[src/rtl/tfb_norm_pkg.sv]
// Shared types and helpers for the TFB residue normalizer.
// Holds the FSM state enum, datapath widths and the shifted-modulus helper.
package tfb_norm_pkg;

    localparam int SUM_W  = 20;
    localparam int RES_W  = 18;
    localparam int QUOT_W = 3;

    typedef enum logic [2:0] {
        IDLE,
        RED2,
        RED1,
        RED0,
        DONE
    } state_t;

    // MODULUS << k, zero-extended to the internal sum width.
    function automatic logic [SUM_W-1:0] shifted_mod(
        input logic [RES_W-1:0] m,
        input logic [1:0]       k
    );
        logic [SUM_W-1:0] ext;
        ext = {2'b00, m};
        return ext << k;
    endfunction

endpackage

[src/rtl/tfb_cond_sub.sv]
// Compare / conditional-subtract step shared by all reduction states.
// Ports: r, m (operands); diff = r - m; take = (r >= m).
module tfb_cond_sub #(
    parameter int W = 20
) (
    input  logic [W-1:0] r,
    input  logic [W-1:0] m,
    output logic [W-1:0] diff,
    output logic         take
);

    logic [W:0] d;

    // One subtractor gives both the difference and, via the borrow,
    // the unsigned compare.
    assign d    = {1'b0, r} - {1'b0, m};
    assign diff = d[W-1:0];
    assign take = ~d[W];

endmodule

[src/rtl/tfb_residue_normalizer.sv]
// Reduces trunc_sum + lut_sum to its canonical residue mod MODULUS
// by 3-step restoring subtraction (4M, 2M, M), valid/ready on both sides.
// Ports: clk, reset (sync, active high), in_valid/in_ready, trunc_sum[18:0],
// lut_sum[17:0], out_valid/out_ready, residue[17:0], quot[2:0].
// quot and the quotient register exist only with TFB_NORM_QUOT_EN defined.
module tfb_residue_normalizer #(
    parameter logic [17:0] MODULUS = 18'd262139,
    parameter int          SUM_W   = 20
) (
    input  logic        clk,
    input  logic        reset,
    input  logic        in_valid,
    output logic        in_ready,
    input  logic [18:0] trunc_sum,
    input  logic [17:0] lut_sum,
    output logic        out_valid,
    input  logic        out_ready,
`ifdef TFB_NORM_QUOT_EN
    output logic [2:0]  quot,
`endif
    output logic [17:0] residue
);

    import tfb_norm_pkg::*;

    if (MODULUS < 18'h20000) begin : g_bad_modulus
        $error("MODULUS must be at least 2^17");
    end

    if (SUM_W != 20) begin : g_bad_sum_w
        $error("SUM_W is fixed at 20 by the input widths");
    end

    state_t           state;
    logic [SUM_W-1:0] r_q;
    logic [1:0]       k_sel;
    logic [SUM_W-1:0] m_sel;
    logic [SUM_W-1:0] diff;
    logic             take;
    logic [SUM_W-1:0] r_nxt;

    // Shift amount for the shared subtractor follows the state.
    always_comb begin
        k_sel = 2'd0;
        unique case (state)
            RED2:    k_sel = 2'd2;
            RED1:    k_sel = 2'd1;
            default: k_sel = 2'd0;
        endcase
    end

    assign m_sel = shifted_mod(MODULUS, k_sel);

    tfb_cond_sub #(
        .W (SUM_W)
    ) u_sub (
        .r    (r_q),
        .m    (m_sel),
        .diff (diff),
        .take (take)
    );

    assign r_nxt = take ? diff : r_q;

    always_ff @(posedge clk) begin
        if (reset) begin
            state     <= IDLE;
            r_q       <= '0;
            in_ready  <= 1'b1;
            out_valid <= 1'b0;
            residue   <= '0;
        end else begin
            unique case (state)
                IDLE: begin
                    if (in_valid && in_ready) begin
                        r_q      <= {1'b0, trunc_sum} + {2'b00, lut_sum};
                        in_ready <= 1'b0;
                        state    <= RED2;
                    end
                end
                RED2: begin
                    r_q   <= r_nxt;
                    state <= RED1;
                end
                RED1: begin
                    r_q   <= r_nxt;
                    state <= RED0;
                end
                RED0: begin
                    r_q       <= r_nxt;
                    residue   <= r_nxt[17:0];
                    out_valid <= 1'b1;
                    state     <= DONE;
                end
                DONE: begin
                    if (out_ready) begin
                        out_valid <= 1'b0;
                        in_ready  <= 1'b1;
                        state     <= IDLE;
                    end
                end
                default: begin
                    state     <= IDLE;
                    in_ready  <= 1'b1;
                    out_valid <= 1'b0;
                end
            endcase
        end
    end

`ifdef TFB_NORM_QUOT_EN
    logic [QUOT_W-1:0] q_q;

    always_ff @(posedge clk) begin
        if (reset) begin
            q_q <= '0;
        end else begin
            unique case (state)
                IDLE:    if (in_valid && in_ready) q_q <= '0;
                RED2:    q_q[2] <= take;
                RED1:    q_q[1] <= take;
                RED0:    q_q[0] <= take;
                default: q_q <= q_q;
            endcase
        end
    end

    assign quot = q_q;
`endif

endmodule
[config.mk]
export PLATFORM = ihp-sg13g2
export DESIGN_NAME = tfb_residue_normalizer
export DESIGN_NICKNAME = d
export VERILOG_FILES = /design/src/rtl/tfb_norm_pkg.sv /design/src/rtl/tfb_cond_sub.sv /design/src/rtl/tfb_residue_normalizer.sv
export SDC_FILE = /design/constraint.sdc
export NUM_CORES = 1
export LEC_CHECK = 0
export BUFFER_PORTS_ARGS = -buffer_cell sg13g2_buf_4
export CORE_MARGIN = 22
export CORE_UTILIZATION = 59
export CTS_BUF_LIST = sg13g2_buf_8
export DETAILED_ROUTE_END_ITERATION = 16
export MAX_ROUTING_LAYER = Metal4
export PLACE_DENSITY = 0.9
export REMOVE_ABC_BUFFERS = 1
export SLEW_MARGIN = 20
export SYNTH_ARGS = -nofsm -noshare
export SYNTH_HDL_FRONTEND = slang
export SYNTH_HIERARCHICAL = 1
export SYNTH_SLANG_ARGS = --single-unit
[constraint.sdc]
create_clock -name clk -period 8.75 [get_ports clk]
set_input_delay 0.4375 -clock clk [delete_from_list [all_inputs] [get_ports clk]]
set_output_delay 0.4375 -clock clk [all_outputs]
set_load 0.02 [all_outputs]
==> run summary, run 1 <==
wire per inst -> 20.9 um
worst-path maximum fanout -> 7
HP Class -> reg -> reg
Worst Tran Pin Value -> 0.371 ns
syn avg cell area -> 12.5 um^2
Total GRT Usage -> 12.2%
Flop pwr share -> 43.5%
max-slew violation count -> 0
max-fanout violation count -> 0
DRC -> 0
CP endpoint kind -> flip-flop
Row Count -> 29
critical path startpoint category -> flip-flop
Clock Latency Late Sink -> 0.17 ns
Reg clk slew, reported paths -> 0.03 ns
PwrDens -> 81.1 nW/um^2
pin count of the biggest net entering global routing -> 9
CTS max path bufs -> 2
switching share of power -> 32.0%
compound-gate portion of the synthesized area -> 21.8%
pre-CTS WS -> 4.97 ns
Crit path arrival time -> 3.92 ns
fin worst setup slack -> 4.88 ns
routability cong. -> 0.665
reg2reg start -> state[0]$_SDFFE_PP0P_
Rel. slew slack -> 85.2%
H-tree Lvls -> 3
Placeable Area -> 12300 um^2
largest family of logic cells by synthesized area -> simple AND/OR/NAND/NOR gates
Gates resized, CTS repair -> 0
Clock Skews -> 0.00243 ns
die height -> 156 um
max-cap viol count -> 0
fin nets -> 785
Simple-Gate Fraction of Synth Area -> 30.2%
Worst R2R End -> r_q[6]$_SDFFE_PP0P_
Port Buffers -> 60
WHS -> 0.299 ns
P&R area growth vs syn -> 21.9%
share of layout cells above drive strength 1 -> 10.3%
crit share post-route -> 44.2%
register area share after synthesis -> 28.3%
DR vias/cell -> 5.77
clk sinks -> 43
first-pass GRT wire length -> 25000 um
post-synthesis mux area share -> 0.730%
Die W -> 156 um
P_leak -> 253 nW
Combinational Power Share -> 39.0%
Clk pwr share -> 17.5%
routed wire length -> 15600 um
diode count -> 0
Post-DRT Antenna Nets -> 0
CTS Buf Count -> 9
CP Capture Point -> r_q[6]$_SDFFE_PP0P_
final hold violation count -> 0
Int Pwr -> 0.501 mW
FILL cells -> 598
Max Clk Rate -> 259 MHz
GRT Residual Overflow -> 0
xor and xnor area share after synthesis -> 11.9%
Net Sw Power -> 0.235 mW
Syn Std Cell Area -> 7460 um^2
Worst EP required -> 8.80 ns
synth warn -> 4
hpwl dp -> 13000 um
Syn Inst Count -> 596
number of global-route vias before repair -> 4213
Tapcells -> 0
Seq cells post-synth -> 43
top_reg_cell synth -> dfrbpq_1
DIE AREA -> 24500 um^2
reg2reg path depth -> 25
Unique masters post-synth -> 32
Iteration-0 DRC Markers -> 295
postcts setup bufs -> 0
crit path launch -> state[0]$_SDFFE_PP0P_
Power Total -> 0.737 mW
fin crit period -> 3.87 ns
final setup vio count -> 0
vias after detailed routing -> 4309
register-to-register setup slack -> 4.88 ns
Initial DRT Pass Iterations -> 5
outcome -> finished clean
hold_buf cts -> 0
clk root buf -> buf_8
setup tns final -> 0 ns
initial core utilization -> 60.6%
RSZ-0062 raised after global routing -> false
critical path class -> reg -> reg
initial antenna violation count -> 0
I/O Pins -> 61
CTS tree -> built
Peak VDD IR -> 0.00110 V
==> worst min-delay path by stage <==
stage / start / slack [ns] / cells past startpoint / to
after floorplan: state[0]$_SDFFE_PP0P_ / 0.26 / 1 / state[0]$_SDFFE_PP0P_
after global placement: state[0]$_SDFFE_PP0P_ / 0.28 / 1 / state[0]$_SDFFE_PP0P_
after detailed placement: residue[14]$_SDFFE_PP0P_ / 0.29 / 2 / residue[14]$_SDFFE_PP0P_
after CTS: residue[14]$_SDFFE_PP0P_ / 0.30 / 2 / residue[14]$_SDFFE_PP0P_
after global routing: residue[14]$_SDFFE_PP0P_ / 0.33 / 2 / residue[14]$_SDFFE_PP0P_
final: residue[14]$_SDFFE_PP0P_ / 0.30 / 2 / residue[14]$_SDFFE_PP0P_
==> stage by stage <==
stage | std cells | utilization, % | cell area [um^2]
after floorplan | 644 | - | 7770
after global placement | 733 | 71.9 | 8850
after detailed placement | 733 | 71.9 | 8850
after CTS | 747 | 73.8 | 9090
after global routing | 747 | 73.8 | 9090
final | 747 | 73.8 | 9090
==> critical path, cell delays in order (launching register included) <==
cell and delay (ns):
dfrbpq_1 0.21, nor2b_1 0.20, nor2b_1 0.23, nor2b_1 0.14
inv_1 0.11, inv_1 0.06, a221oi_1 0.19, o21ai_1 0.15
a21o_1 0.15, a221oi_1 0.24, nor3_2 0.13, nor4_1 0.22
nor4_2 0.10, nand3_1 0.05, nand3_1 0.15, o21ai_1 0.20
o21ai_1 0.24, buf_1 0.17, buf_1 0.13, buf_1 0.12
buf_1 0.12, and2_1 0.08, a21oi_1 0.11, nand2_1 0.10
o21ai_1 0.06, o21ai_1 0.08
==> cell type report <==
cell class	instances	area, um^2	share of cell area, %
flip-flops and latches	43	2110	23.2
inverters	41	223	2.46
repair buffers	89	1080	11.9
clock buffers	9	212	2.34
clock inverters	5	27.2	0.299
tie cells	86	624	6.87
multi-input cells	474	4810	53.0
==> synth_stat cells, types with 4 or more instances <==
| cell type | n | share of area [%] |
|---|---|---|
| a21o_1 | 10 | 1.7 |
| a21oi_1 | 62 | 7.5 |
| a221oi_1 | 22 | 4.3 |
| a22oi_1 | 7 | 1.0 |
| and2_1 | 22 | 2.7 |
| buf_1 | 29 | 2.8 |
| buf_2 | 4 | 0.49 |
| buf_4 | 4 | 0.78 |
| dfrbpq_1 | 43 | 28 |
| inv_1 | 41 | 3.0 |
| nand2_1 | 32 | 3.1 |
| nand2b_1 | 20 | 2.4 |
| nand3_1 | 11 | 1.3 |
| nand3b_1 | 17 | 2.9 |
| nor2_1 | 76 | 7.4 |
| nor2b_1 | 22 | 2.7 |
| nor3_1 | 18 | 2.2 |
| nor4_1 | 8 | 1.2 |
| o21ai_1 | 58 | 7.1 |
| or2_1 | 8 | 0.97 |
| xnor2_1 | 47 | 9.2 |
| xor2_1 | 14 | 2.7 |
==> logic make-up (layout without fill, tap and decap cells) <==
| family | after synthesis | count (layout) |
|---|---|---|
| compound gates | 160 | 160 |
| xor+xnor | 61 | 61 |
| buf+inv | 78 | 144 |
| flops | 43 | 43 |
| mux | 3 | 3 |
| other cells | 1 | 86 |
| simple gates | 250 | 250 |
==> sequential cells by signal, indices dropped and copies added (netlist names) <==
name       cells
r_q           20
residue       18
state          3
in_ready       1
out_valid      1
==> power by group through the flow <==
stage	combinational [mW]	sequential [mW]	clock (mW)
after floorplan	0.203	0.315	0
after global placement	0.271	0.321	0
after detailed placement	0.279	0.322	0
after CTS	0.282	0.320	0.132
after global routing	0.316	0.322	0.138
final	0.287	0.320	0.129
==> placed cells by master, fill, tap and decap left out, drive strengths merged <==
cell type,n
nand3,11
nor2b,22
or2,8
tiehi,86
dfrbpq,43
nand2,32
nor4,10
a21o,10
a22oi,7
xor2,14
a21oi,63
nand2b,22
or4,2
nor3,21
and4,3
inv,46
or3,3
and3,1
nand3b,17
xnor2,47
a221oi,22
buf,98
nor2,76
and2,22
o21ai,58
mux2,3
==> per-layer routing <==
layer	up-vias	track usage, %	wire length, um
Metal2	1892	22.0	7870
Metal5	-	-	0
Metal4	0	0	561
Metal3	141	14.1	7160
Metal1	2276	-	-
Power figures use the tool's default switching activity.
==> inputs of run 2 (changes only) <==
--- a/config.mk
+++ b/config.mk
@@ -7,11 +7,11 @@
 export LEC_CHECK = 0
 export BUFFER_PORTS_ARGS = -buffer_cell sg13g2_buf_4
 export CORE_MARGIN = 22
-export CORE_UTILIZATION = 59
+export CORE_UTILIZATION = 55
 export CTS_BUF_LIST = sg13g2_buf_8
 export DETAILED_ROUTE_END_ITERATION = 16
 export MAX_ROUTING_LAYER = Metal4
-export PLACE_DENSITY = 0.9
+export PLACE_DENSITY = 0.89
 export REMOVE_ABC_BUFFERS = 1
 export SLEW_MARGIN = 20
 export SYNTH_ARGS = -nofsm -noshare
==> constraint.sdc (replaced) <==
create_clock -name clk -period 3.5 [get_ports clk]
set_input_delay 0.175 -clock clk [delete_from_list [all_inputs] [get_ports clk]]
set_output_delay 0.175 -clock clk [all_outputs]
set_load 0.02 [all_outputs]
==> run summary, run 2 (synthesis results as in run 1) <==
clk root buf -> buf_8
max-slew violation count -> 0
Initial DRT Pass Iterations -> 5
CTS Buf Count -> 9
most common cell after layout, fill and taps aside -> tiehi
clk sinks -> 43
crit share post-route -> 95.5%
initial core utilization -> 56.6%
Power Total -> 1.89 mW
commonest non-fill, non-tap cells in the layout -> tiehi (86), nor2_1 (76), a21oi_1 (62), buf_4 (60), o21ai_1 (58)
Worst R2R End -> r_q[4]$_SDFFE_PP0P_
reg2reg path depth -> 22
Iteration-0 DRC Markers -> 319
Metal4 wire length -> 760 um
worst path cell trace -> nor2b_1, nor2b_2, nor2b_2, inv_1, inv_1, a221oi_1, o21ai_1, a21o_1, a221oi_1, nor3_2, nor4_1, nor4_2, nand3_1, nand3_1, o21ai_1, o21ai_1, buf_2, buf_1, buf_2, nand3b_1, o21ai_1, a221oi_1
max-cap viol count -> 0
final setup vio count -> 0
I/O Pins -> 61
Max Clk Rate -> 299 MHz
Worst EP required -> 3.53 ns
Rel. slew slack -> 83.8%
hpwl dp -> 13200 um
CP Capture Point -> r_q[4]$_SDFFE_PP0P_
DIE AREA -> 25700 um^2
routed wire length -> 16400 um
Worst path most repeated cell -> o21ai_1
Post-DRT Antenna Nets -> 0
register-to-register setup slack -> 0.16 ns
die height -> 160 um
max incr delay on CP -> 0.22 ns
PwrDens -> 206 nW/um^2
critical path class -> reg -> reg
Worst Tran Pin Value -> 0.406 ns
fin nets -> 794
crit path launch -> state[0]$_SDFFE_PP0P_
DRC -> 0
worst-path maximum fanout -> 8
GRT Residual Overflow -> 0
Clock Skews -> 0.00538 ns
routability cong. -> 0.686
final hold violation count -> 0
P&R area growth vs syn -> 23.1%
HP Class -> in -> reg
Hold Crit Start -> reset
Total GRT Usage -> 11.9%
max reg flops -> 20
Metal3 wire len -> 7520 um
fin crit period -> 3.34 ns
CP endpoint kind -> flip-flop
max-fanout violation count -> 0
wire per inst -> 21.7 um
pin count of the biggest net entering global routing -> 9
Tapcells -> 0
Reg clk slew, reported paths -> 0.03 ns
P_leak -> 300 nW
Metal2 wire length -> 8090 um
Row Count -> 30
Die W -> 160 um
post-layout util -> 69.7%
Placeable Area -> 13200 um^2
Finished Layout Cells -> 756
reg2reg start -> state[0]$_SDFFE_PP0P_
Buffers & Inverters on Critical Path -> 5
diode count -> 0
outcome -> finished clean
Regs by FF count -> r_q: 20 flops, residue: 18 flops, state: 3 flops
setup tns final -> 0 ns
CTS max path bufs -> 2
Clock Latency Late Sink -> 0.18 ns
Crit path arrival time -> 3.37 ns
H-tree Lvls -> 3
CTS tree -> built
initial antenna violation count -> 0
first-pass GRT wire length -> 26100 um
Peak VDD IR -> 0.00350 V
Top reg by flops -> r_q
DR vias/cell -> 5.88
CP max stage cell -> nor4_1
share of layout cells above drive strength 1 -> 11.2%
CP Depth -> 22
Top Family by Delay on Critical Path -> compound AO/OA/AOI/OAI gates
vias after detailed routing -> 4448
placed cells -> 733
critical path startpoint category -> flip-flop
number of global-route vias before repair -> 4390
WHS -> 0.182 ns
Port Buffers -> 60
==> run 2: cell count changes in the layout (fill, tap and decap cells not counted) <==
cell	before	now
nor2b_1	22	20
nor2b_2	0	2
nor4_2	2	3
buf_2	0	5
nor4_1	8	7
buf_1	29	33
==> run 2: area by class of cell <==
type / count / area (um^2)
tie: 86 / 624
clock inverter: 5 / 27.2
clock buffer: 9 / 212
multi-input combinational: 474 / 4830
timing repair buffer: 98 / 1160
sequential: 43 / 2110
inverter: 41 / 223
fill: 666 / 3990
==> run 2: worst reg2reg max path, stage delays in order, from the launching register on <==
cell and delay (ns):
dfrbpq_1 0.20, nor2b_1 0.14, nor2b_2 0.18, nor2b_2 0.08, inv_1 0.09, inv_1 0.06, a221oi_1 0.20, o21ai_1 0.15
a21o_1 0.15, a221oi_1 0.21, nor3_2 0.12, nor4_1 0.22, nor4_2 0.10, nand3_1 0.05, nand3_1 0.15, o21ai_1 0.18
o21ai_1 0.14, buf_2 0.15, buf_1 0.15, buf_2 0.15, nand3b_1 0.07, o21ai_1 0.07, a221oi_1 0.17
==> run 2: worst min path at each step <==
stage,to,slack (ns),cells past startpoint
2_1_floorplan,out_valid$_SDFFE_PP0P_,0.23,1
3_3_place_gp,state[0]$_SDFFE_PP0P_,0.28,1
3_5_place_dp,state[0]$_SDFFE_PP0P_,0.29,1
4_1_cts,state[1]$_SDFFE_PP0P_,0.17,2
5_1_grt,r_q[1]$_SDFFE_PP0P_,0.17,2
6_report,state[1]$_SDFFE_PP0P_,0.18,2
==> run 2: report_power, final <==
part	switching, mW	internal [mW]	total [mW]
clock network	0.134	0.193	0.328
registers	0.0518	0.747	0.799
logic	0.432	0.328	0.761
total	0.619	1.27	1.89
==> run 2: per-layer routing <==
metal | track usage [%] | up-vias | part of all wire, %
Metal1 | - | 2290 | -
Metal3 | 13.8 | 170 | 46
Metal4 | 0.124 | 0 | 4.6
Metal5 | - | - | 0
Metal2 | 21.1 | 1988 | 49
==> run 2: stage by stage <==
stage / setup slack (ns) / instance area (um^2)
floorplan: -0.147 / 7770
global placement: 0.265 / 8850
detailed placement: -0.0547 / 8850
CTS: 0.0543 / 9100
global route: -0.00400 / 9180
finish: 0.159 / 9180
==> run 2: timing repair <==
action	CTS	global route
resized for setup	1	4
setup endpoints to repair	6	33
hold buffers	0	0
setup buffers	1	8
pin swaps	1	4
==> inputs of run 3 (changes only) <==
--- a/config.mk
+++ b/config.mk
@@ -13,6 +13,7 @@
 export MAX_ROUTING_LAYER = Metal4
 export PLACE_DENSITY = 0.89
 export REMOVE_ABC_BUFFERS = 1
+export SETUP_SLACK_MARGIN = 0.5
 export SLEW_MARGIN = 20
 export SYNTH_ARGS = -nofsm -noshare
 export SYNTH_HDL_FRONTEND = slang
==> run summary, run 3 (synthesis results as in run 1) <==
outcome -> finished clean
first-pass GRT wire length -> 26700 um
register-to-register setup slack -> 0.52 ns
share of layout cells above drive strength 1 -> 13.8%
max-slew violation count -> 0
fin area -> 9470 um^2
pin count of the biggest net entering global routing -> 9
post-placement cell area -> 8850 um^2
die height -> 160 um
Tapcells -> 0
Peak VDD IR -> 0.00356 V
Hold EP -> state[1]$_SDFFE_PP0P_
Clock Skews -> 0.00493 ns
Rel. slew slack -> 84.5%
Port Buffers -> 60
Regs by FF count -> r_q: 20 flops, residue: 18 flops, state: 3 flops
fin crit period -> 2.98 ns
Hold Crit Depth -> 2
Clock Latency Late Sink -> 0.18 ns
Iteration-0 DRC Markers -> 378
DR vias/cell -> 6.00
most common cell after layout, fill and taps aside -> tiehi
worst-path maximum fanout -> 5
Post-DRT Antenna Nets -> 0
initial antenna violation count -> 0
Worst EP required -> 3.55 ns
I/O Pins -> 61
vias after detailed routing -> 4663
CP endpoint kind -> flip-flop
number of global-route vias before repair -> 4468
Die W -> 160 um
P&R area growth vs syn -> 27.0%
Max Clk Rate -> 335 MHz
Reg clk slew, reported paths -> 0.03 ns
Hold Crit Start -> reset
DIE AREA -> 25700 um^2
RSZ-0062 raised after global routing -> true
CTS tree -> built
critical path class -> reg -> reg
Worst Tran Pin Value -> 0.390 ns
Placeable Area -> 13200 um^2
fin nets -> 815
final setup vio count -> 0
Total GRT Usage -> 12.2%
HP Class -> in -> reg
Row Count -> 30
diode count -> 0
hpwl dp -> 13200 um
CTS max path bufs -> 2
H-tree Lvls -> 3
initial core utilization -> 56.6%
WHS -> 0.179 ns
reg2reg start -> state[0]$_SDFFE_PP0P_
Top reg by flops -> r_q
Crit path arrival time -> 3.04 ns
routed wire length -> 17500 um
Worst R2R End -> r_q[16]$_SDFFE_PP0P_
placed cells -> 733
Power Total -> 1.97 mW
critical path startpoint category -> flip-flop
reg2reg path depth -> 23
Finished Layout Cells -> 777
routability cong. -> 0.686
clk root buf -> buf_8
max-cap viol count -> 0
CTS Buf Count -> 9
crit share post-route -> 85.2%
post-layout util -> 71.9%
PwrDens -> 208 nW/um^2
max-fanout violation count -> 0
final hold violation count -> 0
commonest non-fill, non-tap cells in the layout -> tiehi (86), nor2_1 (75), buf_4 (63), a21oi_1 (60), o21ai_1 (58)
max reg flops -> 20
P_leak -> 293 nW
clk sinks -> 43
hold_buf cts -> 0
GRT Residual Overflow -> 0
wire per inst -> 22.6 um
Initial DRT Pass Iterations -> 5
DRC -> 0
[run 3: changes by cell type in the layout (fill, tap and decap cells not counted), moves of 3 or more]
cell and delta:
buf_4 +3, nor4_2 +3, nor2b_1 -3, buf_1 +15, nor4_1 -3, inv_1 -3, nor2b_2 +3
[run 3: worst max-delay path by stage]
stage | startpoint | endpoint | slack [ns] | cells past startpoint
6_report | state[0]$_SDFFE_PP0P_ | r_q[16]$_SDFFE_PP0P_ | 0.52 | 23
5_1_grt | state[0]$_SDFFE_PP0P_ | r_q[19]$_SDFFE_PP0P_ | 0.34 | 22
4_1_cts | state[0]$_SDFFE_PP0P_ | r_q[4]$_SDFFE_PP0P_ | 0.51 | 22
3_5_place_dp | state[0]$_SDFFE_PP0P_ | r_q[4]$_SDFFE_PP0P_ | -0.05 | 22
3_3_place_gp | state[0]$_SDFFE_PP0P_ | r_q[1]$_SDFFE_PP0P_ | 0.27 | 20
2_1_floorplan | state[2]$_SDFFE_PP0P_ | r_q[19]$_SDFFE_PP0P_ | -0.15 | 20
[run 3: routing by layer]
layer,routed length (um),up-vias,global-route usage (%)
Metal3,7750,265,14.0
Metal4,1310,0,0.0882
Metal2,8480,2070,21.9
Metal1,-,2328,-
Metal5,0,-,-
[run 3: final cells by class]
| class | count | area, um^2 |
|---|---|---|
| clock buffers | 9 | 212 |
| clock inverters | 5 | 27.2 |
| fillers | 621 | 3710 |
| inverters | 41 | 232 |
| multi-input cells | 474 | 4900 |
| flip-flops and latches | 43 | 2110 |
| tie cells | 86 | 624 |
| repair buffers | 119 | 1360 |
[run 3: report_power, final]
part           internal (mW)  switching, mW
logic                  0.372          0.467
registers              0.747         0.0544
clock network          0.193          0.134
[run 3: worst max-delay path: stages (launching register included)]
cell	delay (ns)
dfrbpq_2	0.19
nor2b_2	0.11
nor2b_2	0.14
buf_2	0.12
inv_4	0.04
nor2b_2	0.08
a221oi_1	0.07
o21ai_1	0.14
a21o_1	0.14
a221oi_1	0.11
nor3_2	0.25
nor4_2	0.08
nor4_2	0.21
nand3_1	0.12
nand3_1	0.10
o21ai_1	0.09
o21ai_1	0.17
buf_1	0.12
o21ai_1	0.12
buf_2	0.13
buf_2	0.10
a21oi_2	0.07
o21ai_1	0.06
nor2_1	0.07
[run 3: timing repair]
item	CTS	global route
pin swaps	6	21
setup endpoints to repair	38	38
resized for setup	10	20
setup buffers	13	17
[run 3: through the flow]
step           setup TNS, ns  setup slack (ns)
6_report                   0             0.519
4_1_cts                    0             0.513
3_3_place_gp               0             0.265
3_5_place_dp         -0.0773           -0.0547
5_1_grt                    0             0.338
2_1_floorplan          -2.37            -0.147
